$ cat src/rtl/uart_rx.sv
// ============================================================================
// Module   : uart_rx
// Purpose  : 8N1 UART receiver with a 16x oversampling tick generator and a
//            2-flop input synchroniser. Define UART_RX_PARITY_EN for 8E1.
// Revision : 1.0 - initial release
// ============================================================================
`default_nettype none

module uart_rx #(
  parameter logic [10:0] DIV_2400  = 11'd1302,
  parameter logic [10:0] DIV_4800  = 11'd651,
  parameter logic [10:0] DIV_9600  = 11'd326,
  parameter logic [10:0] DIV_12800 = 11'd244
) (
  input  logic       clk,
  input  logic       rst,
  input  logic [1:0] baud_rate,
  input  logic       rx,
  output logic [7:0] rx_data,
  output logic       rx_valid,
  output logic       rx_busy,
  output logic       frame_err,
  output logic       parity_err
);

  typedef enum logic [2:0] {
    S_IDLE      = 3'd0,
    S_START     = 3'd1,
    S_DATA      = 3'd2,
    S_PARITY    = 3'd3,
    S_STOP      = 3'd4,
    S_WAIT_HIGH = 3'd5
  } state_t;

  state_t      r_state;
  state_t      w_state_nxt;
  logic        r_rx_meta;
  logic        r_rx_s;
  logic [10:0] r_div;
  logic [10:0] w_div_sel;
  logic [10:0] r_tick_cnt;
  logic        w_tick;
  logic [3:0]  r_s_cnt;
  logic [2:0]  r_bit_idx;
  logic [7:0]  r_shift;
  logic        w_mid;
  logic        w_sample;
  logic        w_deliver;

  always_ff @(posedge clk or negedge rst) begin
    if (!rst) begin
      r_rx_meta <= 1'b1;
      r_rx_s    <= 1'b1;
    end else begin
      r_rx_meta <= rx;
      r_rx_s    <= r_rx_meta;
    end
  end

  always_comb begin
    w_div_sel = DIV_12800;
    case (baud_rate)
      2'b00:   w_div_sel = DIV_2400;
      2'b01:   w_div_sel = DIV_4800;
      2'b10:   w_div_sel = DIV_9600;
      default: w_div_sel = DIV_12800;
    endcase
  end

  assign w_tick    = (r_state != S_IDLE) && (r_tick_cnt == r_div - 11'd1);
  assign w_mid     = w_tick && (r_s_cnt == 4'd7);
  assign w_sample  = w_tick && (r_s_cnt == 4'd15);
  assign w_deliver = (r_state == S_STOP) && w_sample;
  assign rx_busy   = (r_state != S_IDLE);

  always_ff @(posedge clk or negedge rst) begin
    if (!rst) begin
      r_state <= S_IDLE;
    end else begin
      r_state <= w_state_nxt;
    end
  end

  always_comb begin
    w_state_nxt = r_state;
    case (r_state)
      S_IDLE: begin
        if (!r_rx_s) w_state_nxt = S_START;
      end
      S_START: begin
        // A line that is high again at mid start bit was only a glitch.
        if (w_mid) w_state_nxt = r_rx_s ? S_IDLE : S_DATA;
      end
      S_DATA: begin
        if (w_sample && (r_bit_idx == 3'd7)) begin
`ifdef UART_RX_PARITY_EN
          w_state_nxt = S_PARITY;
`else
          w_state_nxt = S_STOP;
`endif
        end
      end
`ifdef UART_RX_PARITY_EN
      S_PARITY: begin
        if (w_sample) w_state_nxt = S_STOP;
      end
`endif
      S_STOP: begin
        if (w_sample) w_state_nxt = r_rx_s ? S_IDLE : S_WAIT_HIGH;
      end
      S_WAIT_HIGH: begin
        if (r_rx_s) w_state_nxt = S_IDLE;
      end
      default: w_state_nxt = S_IDLE;
    endcase
  end

  always_ff @(posedge clk or negedge rst) begin
    if (!rst) begin
      r_div      <= 11'd0;
      r_tick_cnt <= 11'd0;
      r_s_cnt    <= 4'd0;
      r_bit_idx  <= 3'd0;
      r_shift    <= 8'd0;
    end else begin
      if ((r_state == S_IDLE) && (w_state_nxt == S_START)) r_div <= w_div_sel;

      if ((r_state == S_IDLE) || w_tick) r_tick_cnt <= 11'd0;
      else r_tick_cnt <= r_tick_cnt + 11'd1;

      if (w_state_nxt != r_state) r_s_cnt <= 4'd0;
      else if (w_tick) r_s_cnt <= r_s_cnt + 4'd1;

      if (r_state == S_START) r_bit_idx <= 3'd0;
      else if ((r_state == S_DATA) && w_sample) r_bit_idx <= r_bit_idx + 3'd1;

      // Right shift so the first (LSB) bit on the line ends up in bit 0.
      if ((r_state == S_DATA) && w_sample) r_shift <= {r_rx_s, r_shift[7:1]};
    end
  end

  always_ff @(posedge clk or negedge rst) begin
    if (!rst) begin
      rx_data   <= 8'd0;
      rx_valid  <= 1'b0;
      frame_err <= 1'b0;
    end else begin
      rx_valid <= w_deliver;
      if (w_deliver) begin
        rx_data   <= r_shift;
        frame_err <= ~r_rx_s;
      end
    end
  end

`ifdef UART_RX_PARITY_EN
  logic r_par;

  always_ff @(posedge clk or negedge rst) begin
    if (!rst) begin
      r_par      <= 1'b0;
      parity_err <= 1'b0;
    end else begin
      if ((r_state == S_PARITY) && w_sample) r_par <= r_rx_s;
      if (w_deliver) parity_err <= (^r_shift) ^ r_par;
    end
  end
`else
  assign parity_err = 1'b0;
`endif

endmodule

`default_nettype wire
$ cat config.mk
export PLATFORM = ihp-sg13g2
export DESIGN_NAME = uart_rx
export DESIGN_NICKNAME = d
export VERILOG_FILES = /design/src/rtl/uart_rx.sv
export SDC_FILE = /design/constraint.sdc
export NUM_CORES = 1
export LEC_CHECK = 0
export BUFFER_PORTS_ARGS = -buffer_cell sg13g2_buf_2
export CAP_MARGIN = 20
export CORE_ASPECT_RATIO = 1.1
export CORE_MARGIN = 25
export CORE_UTILIZATION = 40
export DETAILED_ROUTE_END_ITERATION = 10
export PLACE_DENSITY = 0.6
export SETUP_SLACK_MARGIN = 0.1
export SYNTH_ARGS = -nofsm -noshare
export SYNTH_HDL_FRONTEND = slang
export SYNTH_SLANG_ARGS = --single-unit
$ cat constraint.sdc
create_clock -name clk -period 1.8 [get_ports clk]
set_input_delay 0.18 -clock clk [delete_from_list [all_inputs] [get_ports clk]]
set_output_delay 0.18 -clock clk [all_outputs]
set_load 0.02 [all_outputs]
After elaboration in Yosys (flattened, before gate mapping) --
Cells that the tools add are included.
Storage, ports and cells: flip-flop bits (word level) 52, bits in read-only memories 0, logic and storage cells 55, bits in writable memories 0, bits of input ports 5, output and inout port bits 12, memories 0, bits in latches 0
Operators by class: div/mod/pow operators 0, order comparisons 0, bitwise operators 1, shift-type cells 0, reduce and logical (&&, ||, !) cells 13, mux-type cells 14, eq/ne operators 12, multipliers 0, add/subtract/negate cells 4
Operators with widths (number):
- $pmux 11 s3 | 1
- $mux 3 | 8
- $pmux 3 s5 | 1
- $add 11x1->11 const B | 1
- $eq 11x11->1 | 1
- $mux 11 | 1
- $sub 11x1->11 const B | 1
- $eq 3x3->1 const B | 3
- $mux 4 | 2
- $logic_and 1x1->1 | 7
- $eq 3x1->1 const B | 2
- $add 4x1->4 const B | 1
- $eq 4x3->1 const B | 1
- $eq 4x4->1 const B | 1
- $reduce_bool 2->1 | 2
- $add 3x1->3 const B | 1
- $eq 3x2->1 const B | 1
- $logic_not 3->1 | 1
- $ne 3x3->1 | 1
- $reduce_bool 3->1 | 1
- $eq 2x1->1 const B | 1
- $eq 2x2->1 const B | 1
- $logic_not 2->1 | 1
- $mux 2 | 1
- other kinds (2) | 2

Depth between registers and ports, before layout --
Gate-level depths: netlist of the first run.
word-level depth 9, mapped depth 8, gate-level depth less buffers 6

Worst setup path after synthesis of the first run --
No wires, ideal clock.
path type register -> register, start reg r_div[9], end reg frame_err, path slack 0.269 ns, cell stages (with the launch flop) 8, period minus slack after synthesis 1.531 ns, setup time 0.119 ns, buffers on the path 1, required time 1.681 ns, arrival time 1.412 ns, path through dfrbpq_1 nor4_2 xnor2_1 nand3_1 nor3_2 nand4_1 buf_4 mux2_1
On the way: word-level cells in the longest chain between the ends 5
Ends and longest elaborated chain:
- from (decl) | RTL line 39 | logic [10:0] r_div;
- from (signal assigned) | RTL line 126 | if ((r_state == S_IDLE) && (w_state_nxt == S_START)) r_div <= w_div_sel;
- $sub 11x1->11 | RTL line 70 | assign w_tick = (r_state != S_IDLE) && (r_tick_cnt == r_div - 11'd1);
- $eq 11x11->1 | RTL line 70
- $logic_and 1x1->1 | RTL line 70
- $logic_and 1x1->1 | RTL line 72 | assign w_sample = w_tick && (r_s_cnt == 4'd15);
- $logic_and 1x1->1 | RTL line 73 | assign w_deliver = (r_state == S_STOP) && w_sample;
- to (signal assigned) | RTL line 151 | frame_err <= ~r_rx_s;
- to (decl) | RTL line 22 | output logic frame_err,
No other way between the ends. A chain may end at the register's enable or synchronous reset.

Worst setup path in the final report of the first run --
start reg r_div[9], end reg r_state[1]
On the way: word-level cells in the longest chain between the ends 7, elaborated cells between the ends (all ways) 10, classes of those cells add/sub: 1; eq/ne: 1; mux: 4; reduce/logical: 4
Ends and longest elaborated chain:
- $sub 11x1->11 (*) | RTL line 70
- $eq 11x11->1 (*) | RTL line 70
- $logic_and 1x1->1 (*) | RTL line 70
- $logic_and 1x1->1 | RTL line 72
- $logic_and 1x1->1 | RTL line 95 | if (w_sample && (r_bit_idx == 3'd7)) begin
- $mux 3 | RTL line 95
- $pmux 3 s5 (*) | RTL line 86 | case (r_state)
- via w_state_nxt[1] | RTL line 36 | state_t w_state_nxt;
- to (signal assigned) | RTL line 80 | r_state <= w_state_nxt;
- to (decl) | RTL line 35 | state_t r_state;
The timed path passes the listed nets; every way through them passes the cells marked *.

==> results.py, run 1 <==
metrics = {
    "status": {
        "status": "finished clean",
    },
    "worst_setup_path": {
        "worst_setup_path_end_kind": "flip-flop",
        "start_kind": "flip-flop",
        "cp_max_fo": 7,
        "cp_cell_sequence": "or4_2, nor4_1, a22oi_1, a22oi_1, buf_2, buf_2, nand4_1, a221oi_1",
        "crit_slowest_cell": "or4_2",
        "worstPathArrival_ns": 1.68,
        "crit_required_ns": 1.90,
        "path_class": "reg -> reg",
        "max_stage_delay_ns": 0.28,
    },
    "global_routing": {
        "grt_max_degree": 9,
        "grt_pass1_wl_um": 12000,
        "grt_pass1_vias": 2002,
        "antenna_found_initial": 0,
        "grt_overflow": 0,
        "grtUsageTotal_pct": 4.24,
    },
    "sta": {
        "finClkSkew_ns": 0.00694,
        "finalWorstSetupSlack_ns": 0.221,
        "maxSlewHeadroom_pct": 88.4,
        "fmax_mhz": 633,
        "hold_viol": 0,
        "setup_viol": 0,
        "period_minus_slack_ns": 1.58,
        "slew_violations": 0,
        "fin_crit_sh_pct": 87.7,
        "worst_pin_slew_ns": 0.290,
        "fin_setup_tns_ns": 0,
        "drv_fanout": 0,
        "rsz0062_at_grt": "true",
    },
    "route": {
        "drc": 0,
        "via_count": 1893,
        "dr.pass1.iters": 4,
        "routed_via_density": 6.40,
        "drtIter0Drc": 91,
        "routed_wl_um": 7150,
        "ant_nets": 0,
        "routedWlPerCell_um": 24.1,
    },
    "floorplan": {
        "io_pins": 17,
        "dieHeight_um": 162,
        "rows": 29,
        "initial_utilization_pct": 41.2,
        "nWellTaps": 0,
        "die_w_um": 152,
        "die_area_um2": 24700,
        "design.core.area_um2": 11200,
    },
    "yosys": {
        "synth_flop_cell": "dfrbpq_1",
        "synthCells": 252,
        "synth_area_um2": 4600,
        "synth_cell_types": 31,
        "yosysSeqAreaShare_pct": 53.3,
        "syn_area_per_cell_um2": 18.2,
        "ys_ff_latch": 50,
        "synth_warnings": 1,
        "syn_nets": 257,
    },
    "power_and_ir_drop": {
        "total_power_uw": 2440,
        "p_per_area_nw_per_um2": 486,
        "vdd_drop_max_mv": 4.80,
        "leakage_uw": 0.401,
    },
    "place": {
        "dp_slack_ns": 0.110,
        "place.gp.congestion": 0.445,
        "numPortBuffers": 15,
        "place_area_um2": 4800,
        "dp_hpwl_um": 5280,
        "place_inst": 277,
    },
    "clock_network": {
        "cts_hold_buffers": 0,
        "cts-root-buf": "buf_4",
        "clock_sinks": 50,
        "clkLatencyLatePin_ns": 0.24,
        "numCtsBuffers": 9,
        "clockBufferDepth": 2,
        "path_clk_slew_ns": 0.05,
        "tritoncts": "done",
        "htreeDepth": 3,
    },
    "min_path": {
        "hp-class": "in -> reg",
    },
    "layout": {
        "area_growth_pct": 9.12,
        "layout_common_cells": "50 x dfrbpq_1, 24 x nor2_1, 22 x inv_1, 21 x mux2_1, 21 x buf_2",
        "antenna_cells": 0,
        "final.fill_count": 682,
        "finish.instance_area_um2": 5020,
        "drive_gt1_share_pct": 12.8,
        "stdcell_count": 296,
        "nNetsFinal": 297,
        "layout_commonest_cell": "dfrbpq_1",
    },
    "run": {
        "cap_viol_max_count": 0,
    },
}
[sequential cells by signal (all words and copies together) (netlist names)]
signal      cells
rx_data         8
frame_err       1
r_tick_cnt     11
r_div           9
r_s_cnt         4
r_state         3
r_shift         8
r_rx_meta       1
r_bit_idx       3
rx_valid        1
r_rx_s          1
[cell families after synthesis]
group           after synthesis  synth area share [%]
xor+xnor                     22                  6.95
mux                          21                  8.29
simple gates                101                  20.5
buf+inv                      24                  3.40
flops                        50                  53.3
compound gates               33                  7.38
other cells                   1                 0.158
[final timing paths]
| path | end | cells past startpoint | start | slack (ns) |
|---|---|---|---|---|
| setup / recovery | r_state[1] | 8 | r_div[9] | 0.22 |
| hold / removal | r_rx_meta | 2 | rx | 0.04 |
| setup reg to reg | r_state[1] | 8 | r_div[9] | 0.22 |
| hold reg to reg | r_rx_s | 0 | r_rx_meta | 0.21 |
| max in group asynchronous | r_shift[6] | 3 | rst | 1.12 |
| min in group asynchronous | r_rx_meta | 1 | rst | 0.14 |
[synthesized netlist by cell type, drive strengths merged, types with 8 or more instances]
master  number  area share (%)
dfrbpq      50              53
xor2        14             4.4
nand2       17             2.8
nor3        10             2.1
nor2        25             3.9
buf          8             1.5
mux2        21             8.3
inv         16             1.9
xnor2        8             2.5
o21ai        8             1.6
nand3       11             2.2
a21oi       12             2.4
[final cells by class]
cell class	instances	area [um2]	share of cell area (%)
Clock inverter	6	32.7	0.651
Inverter	16	87.1	1.74
Tie cell	1	7.26	0.145
Clock buffer	9	131	2.60
Sequential cell	50	2450	48.8
Timing Repair Buffer	37	321	6.40
Multi-Input combinational cell	177	1990	39.6
[metrics by stage]
step / util [%] / hold WS, ns
2_1_floorplan: - / 0.184
3_3_place_gp: 43.1 / 0.185
3_5_place_dp: 43.1 / 0.184
4_1_cts: 44.6 / 0.0295
5_1_grt: 45.0 / 0.0274
6_report: 45.0 / 0.0417
[layer usage]
metal / up-vias / GRT usage [%] / part of all wire (%) / wire [um]
Metal5: - / 0 / 0.48 / 34
Metal4: 4 / 0 / 2.3 / 167
Metal3: 39 / 6.61 / 43 / 3060
Metal2: 853 / 10.9 / 54 / 3880
Metal1: 997 / - / - / -
[power breakdown]
part	switching, uW	internal [uW]
sequential	83.1	1630
clock	253	195
combinational	150	126
[worst max-delay path, delay by kind of cell, from the launching register on]
family / cells / cell delay, ns
DFF: 1 / 0.25
and+or+nand+nor: 3 / 0.52
AOI/OAI and AO/OA: 3 / 0.40
buffers and inverters: 2 / 0.28
[what timing repair did]
action / 4_1_cts / 5_1_grt
pin swaps: 1 / 2
endpoints found under the setup margin: 7 / 29
setup buffers: 1 / 3
resized for setup: 0 / 5
Power figures use the tool's default switching activity.
==> run 2: changes to the inputs <==
==> constraint.sdc (replaced) <==
create_clock -name clk -period 1.5 [get_ports clk]
set_input_delay 0.15 -clock clk [delete_from_list [all_inputs] [get_ports clk]]
set_output_delay 0.15 -clock clk [all_outputs]
set_load 0.02 [all_outputs]
==> results.py, run 2 (synthesis gave the netlist of run 1 again) <==
metrics = {
    "clock_network": {
        "path_clk_slew_ns": 0.05,
        "clockBufferDepth": 2,
        "clock_sinks": 50,
        "clkLatencyLatePin_ns": 0.24,
        "cts-root-buf": "buf_4",
        "htreeDepth": 3,
        "tritoncts": "done",
        "numCtsBuffers": 9,
    },
    "sta": {
        "finClkSkew_ns": 0.00510,
        "finalWorstSetupSlack_ns": 0.0101,
        "period_minus_slack_ns": 1.49,
        "rsz0062_at_grt": "true",
        "drv_fanout": 0,
        "hold_viol": 0,
        "slew_violations": 0,
        "worst_pin_slew_ns": 0.240,
        "maxSlewHeadroom_pct": 90.4,
        "fin_crit_sh_pct": 99.3,
        "setup_viol": 0,
        "fmax_mhz": 671,
    },
    "layout": {
        "fin_util_pct": 48.6,
        "largest_reg_flops": 11,
        "final.fill_count": 668,
        "antenna_cells": 0,
        "layout_commonest_cell": "dfrbpq_1",
        "top_register": "r_tick_cnt",
        "area_growth_pct": 18.0,
        "reg_top3": "r_tick_cnt: 11 flops, r_div: 9 flops",
        "drive_gt1_share_pct": 19.8,
        "nNetsFinal": 329,
        "layout_common_cells": "46 x dfrbpq_1, 37 x buf_1, 25 x buf_2, 22 x inv_1, 21 x mux2_1",
    },
    "floorplan": {
        "dieHeight_um": 162,
        "rows": 29,
        "die_area_um2": 24700,
        "io_pins": 17,
        "die_w_um": 152,
        "nWellTaps": 0,
        "design.core.area_um2": 11200,
        "initial_utilization_pct": 41.2,
    },
    "route": {
        "via_count": 1893,
        "ant_nets": 0,
        "drtIter0Drc": 73,
        "routedWlPerCell_um": 22.3,
        "drc": 0,
        "dr.pass1.iters": 4,
        "routed_wl_um": 7320,
        "routed_via_density": 5.77,
    },
    "place": {
        "dp_slack_ns": -0.0839,
        "place.gp.congestion": 0.448,
        "numPortBuffers": 15,
        "dp_hpwl_um": 5370,
    },
    "status": {
        "status": "finished clean",
    },
    "global_routing": {
        "grt_pass1_vias": 2037,
        "grtUsageTotal_pct": 4.30,
        "antenna_found_initial": 0,
        "grt_overflow": 0,
        "grt_pass1_wl_um": 12100,
        "grt_max_degree": 9,
    },
    "worst_setup_path": {
        "worst_setup_path_end_kind": "flip-flop",
        "start_kind": "flip-flop",
        "cp_max_fo": 4,
        "path_class": "reg -> reg",
        "worstPathArrival_ns": 1.62,
        "crit_required_ns": 1.63,
    },
    "power_and_ir_drop": {
        "vdd_drop_max_mv": 3.10,
        "p_per_area_nw_per_um2": 560,
        "leakage_uw": 0.383,
    },
    "min_path": {
        "hp-class": "in -> reg",
    },
    "run": {
        "cap_viol_max_count": 0,
    },
}
## run 2: path summary, 6_finish.rpt
check | cells past startpoint | slack, ns | start | endpoint
worst max register to register | 13 | 0.01 | r_div[9] | rx_valid
worst min register to register | 0 | 0.20 | r_rx_meta | r_rx_s
worst max-delay path | 13 | 0.01 | r_div[9] | rx_valid
max in group asynchronous | 3 | 0.93 | rst | r_tick_cnt[3]
min in group asynchronous | 1 | 0.14 | rst | r_shift[5]
worst min-delay path | 2 | 0.1 | baud_rate[0] | r_div[8]
## run 2: per-stage QoR
stage / setup TNS (ns) / cell area, um2 / power [uW] / instances / hold slack (ns)
floorplan: 0 / 4620 / 2320 / 252 / 0.184
global placement: -0.586 / 4960 / 2430 / 295 / 0.184
detailed placement: -1.04 / 4960 / 2440 / 295 / 0.184
CTS: 0 / 5340 / 3030 / 324 / 0.00365
global route: -3.17 / 5430 / 3180 / 328 / 0.0891
finish: 0 / 5430 / 3040 / 328 / 0.0979
## run 2: metal layers
| layer | track usage (%) | vias up | wire length [um] |
|---|---|---|---|
| Metal5 | 0 | - | 0 |
| Metal4 | 0.278 | 0 | 174 |
| Metal1 | - | 1059 | - |
| Metal3 | 6.50 | 25 | 2990 |
| Metal2 | 11.0 | 809 | 4150 |
## run 2: cell type report
| class | instances | area, um2 | share of cell area [%] |
|---|---|---|---|
| Inverter | 16 | 87.1 | 1.61 |
| Timing Repair Buffer | 69 | 653 | 12.0 |
| Sequential cell | 50 | 2460 | 45.3 |
| Multi-Input combinational cell | 177 | 2060 | 37.9 |
| Clock inverter | 6 | 32.7 | 0.602 |
| Clock buffer | 9 | 131 | 2.41 |
| Tie cell | 1 | 7.26 | 0.134 |
## run 2: worst max-delay path, stage by stage (launching register included)
cell      delay (ns)
dfrbpq_2        0.21
nor4_2          0.19
buf_2           0.13
a21oi_2         0.05
o21ai_1         0.15
buf_1           0.11
buf_1           0.07
buf_1           0.07
buf_1           0.06
buf_1           0.06
buf_1           0.06
buf_1           0.07
nand2_2         0.04
and4_1          0.09
## run 2: repair_timing
action	in CTS	in global routing
setup buffers	14	3
endpoints found under the setup margin	38	39
pin swaps	14	5
endpoints found under the hold margin	0	1
gates resized for setup	24	6
hold buffers	0	1
## run 2: power by group
| part | switching [uW] | internal [uW] | total (uW) |
|---|---|---|---|
| sequential | 84.5 | 1960 | 2050 |
| combinational | 235 | 222 | 456 |
| clock | 301 | 233 | 534 |
==> run 3: changes to the inputs <==
==> constraint.sdc (replaced) <==
create_clock -name clk -period 1.9 [get_ports clk]
set_input_delay 0.19 -clock clk [delete_from_list [all_inputs] [get_ports clk]]
set_output_delay 0.19 -clock clk [all_outputs]
set_load 0.02 [all_outputs]
==> results.py, run 3 (synthesis gave the netlist of run 1 again) <==
metrics = {
    "sta": {
        "maxSlewHeadroom_pct": 88.2,
        "fin_setup_tns_ns": 0,
        "fmax_mhz": 609,
        "rsz0062_at_grt": "false",
        "hold_viol": 0,
        "worst_pin_slew_ns": 0.296,
        "finClkSkew_ns": 0.00468,
        "period_minus_slack_ns": 1.64,
        "drv_fanout": 0,
        "fin_crit_sh_pct": 86.5,
        "slew_violations": 0,
        "setup_viol": 0,
        "finalWorstSetupSlack_ns": 0.257,
    },
    "power_and_ir_drop": {
        "pwr-share-clk_pct": 17.9,
        "p_switching_uw": 463,
        "p_sw_share_pct": 19.9,
        "power.internal_uw": 1860,
        "leakage_uw": 0.399,
        "p_per_area_nw_per_um2": 459,
        "power_frac_comb_pct": 12.1,
        "power_frac_seq_pct": 70.0,
        "vdd_drop_max_mv": 3.54,
    },
    "global_routing": {
        "grt_overflow": 0,
        "grtUsageTotal_pct": 4.36,
        "antenna_found_initial": 0,
        "grt_max_degree": 9,
        "grt_pass1_wl_um": 12200,
        "grt_pass1_vias": 1937,
    },
    "clock_network": {
        "cts-root-buf": "buf_4",
        "cts_hold_buffers": 0,
        "clock_sinks": 50,
        "clkLatencyLatePin_ns": 0.23,
        "tritoncts": "done",
        "htreeDepth": 3,
        "path_clk_slew_ns": 0.05,
        "numCtsBuffers": 9,
        "clockBufferDepth": 2,
    },
    "layout": {
        "top_register": "r_tick_cnt",
        "antenna_cells": 0,
        "nNetsFinal": 302,
        "stdcell_count": 301,
        "reg_top3": "r_tick_cnt: 11 flops, r_div: 9 flops",
        "layout_commonest_cell": "dfrbpq_1",
        "drive_gt1_share_pct": 11.6,
        "largest_reg_flops": 11,
        "layout_common_cells": "49 x dfrbpq_1, 25 x nor2_1, 22 x inv_1, 22 x buf_1, 21 x mux2_1",
        "area_growth_pct": 9.95,
    },
    "floorplan": {
        "design.core.area_um2": 11200,
        "die_w_um": 152,
        "initial_utilization_pct": 41.2,
        "die_area_um2": 24700,
        "io_pins": 17,
        "nWellTaps": 0,
        "rows": 29,
        "dieHeight_um": 162,
    },
    "route": {
        "wl_metal3_um": 3070,
        "dr.pass1.iters": 4,
        "routed_via_density": 6.21,
        "routed-wl-metal4_um": 202,
        "drtIter0Drc": 80,
        "routed_wl_um": 7260,
        "ant_nets": 0,
        "drc": 0,
        "wl_metal2_um": 3990,
        "via_count": 1870,
        "routedWlPerCell_um": 24.1,
    },
    "worst_setup_path": {
        "path_buf_inv": 3,
        "worst_setup_path_end_kind": "flip-flop",
        "crit_required_ns": 2.02,
        "worstPathArrival_ns": 1.76,
        "path_class": "reg -> reg",
        "reg2reg_from": "r_div[1]",
        "critPathLaunch": "r_div[1]",
        "cp_cell_sequence": "or4_2, nor4_1, a22oi_1, a22oi_1, buf_1, buf_2, buf_1, nand3_1, mux2_1",
        "crit_slowest_cell": "or4_2",
        "critPathTopFamily": "simple AND/OR/NAND/NOR gates",
        "start_kind": "flip-flop",
        "max_stage_delay_ns": 0.27,
        "cp_max_fo": 7,
    },
    "place": {
        "numPortBuffers": 15,
        "place.gp.congestion": 0.443,
        "dp_hpwl_um": 5290,
        "place_inst": 282,
        "dp_slack_ns": 0.153,
    },
    "min_path": {
        "hp-class": "in -> reg",
        "min_from": "rx",
    },
    "status": {
        "status": "finished clean",
    },
    "run": {
        "cap_viol_max_count": 0,
    },
}
==> run 3: power by group through the flow <==
stage / clock (uW) / combinational [uW] / sequential (uW)
floorplan: 0 / 205 / 1620
global placement: 0 / 265 / 1650
detailed placement: 0 / 272 / 1640
CTS: 435 / 276 / 1620
global route: 478 / 317 / 1630
finish: 415 / 280 / 1630
==> run 3: final timing paths <==
kind	slack, ns	depth (start not counted)	end
hold reg to reg	0.20	0	r_rx_s
max in group asynchronous	1.19	3	rx_data[0]
setup reg to reg	0.26	9	r_state[2]
hold / removal	0.06	2	r_rx_meta
setup / recovery	0.26	9	r_state[2]
min in group asynchronous	0.18	1	r_s_cnt[0]
==> run 3: timing repair <==
item,CTS,global route
setup endpoints to repair,0,22
setup buffers,0,4
resized for setup,0,2
==> run 3: layout make-up <==
type                            instances  area (um2)
Inverter                               16        87.1
Fill cell                             681        6100
Tie cell                                1        7.26
Multi-Input combinational cell        177        1980
Timing Repair Buffer                   42         361
Clock buffer                            9         131
Sequential cell                        50        2450
Clock inverter                          6        32.7
==> run 3: metrics by stage <==
stage          instance area, um2  utilization (%)  power, uW  hold slack [ns]
2_1_floorplan                4600                -       1830            0.184
3_3_place_gp                 4840             43.4       1910            0.186
3_5_place_dp                 4840             43.4       1920            0.185
4_1_cts                      5000             44.8       2340           0.0389
5_1_grt                      5050             45.3       2430           0.0282
6_report                     5050             45.3       2320           0.0598
==> run 3: metal layers <==
layer,share of wire [%],up-vias,GRT usage (%)
Metal1,-,1008,-
Metal2,55,821,11.4
Metal3,42,41,6.62
Metal4,2.8,0,0
Metal5,0,-,0
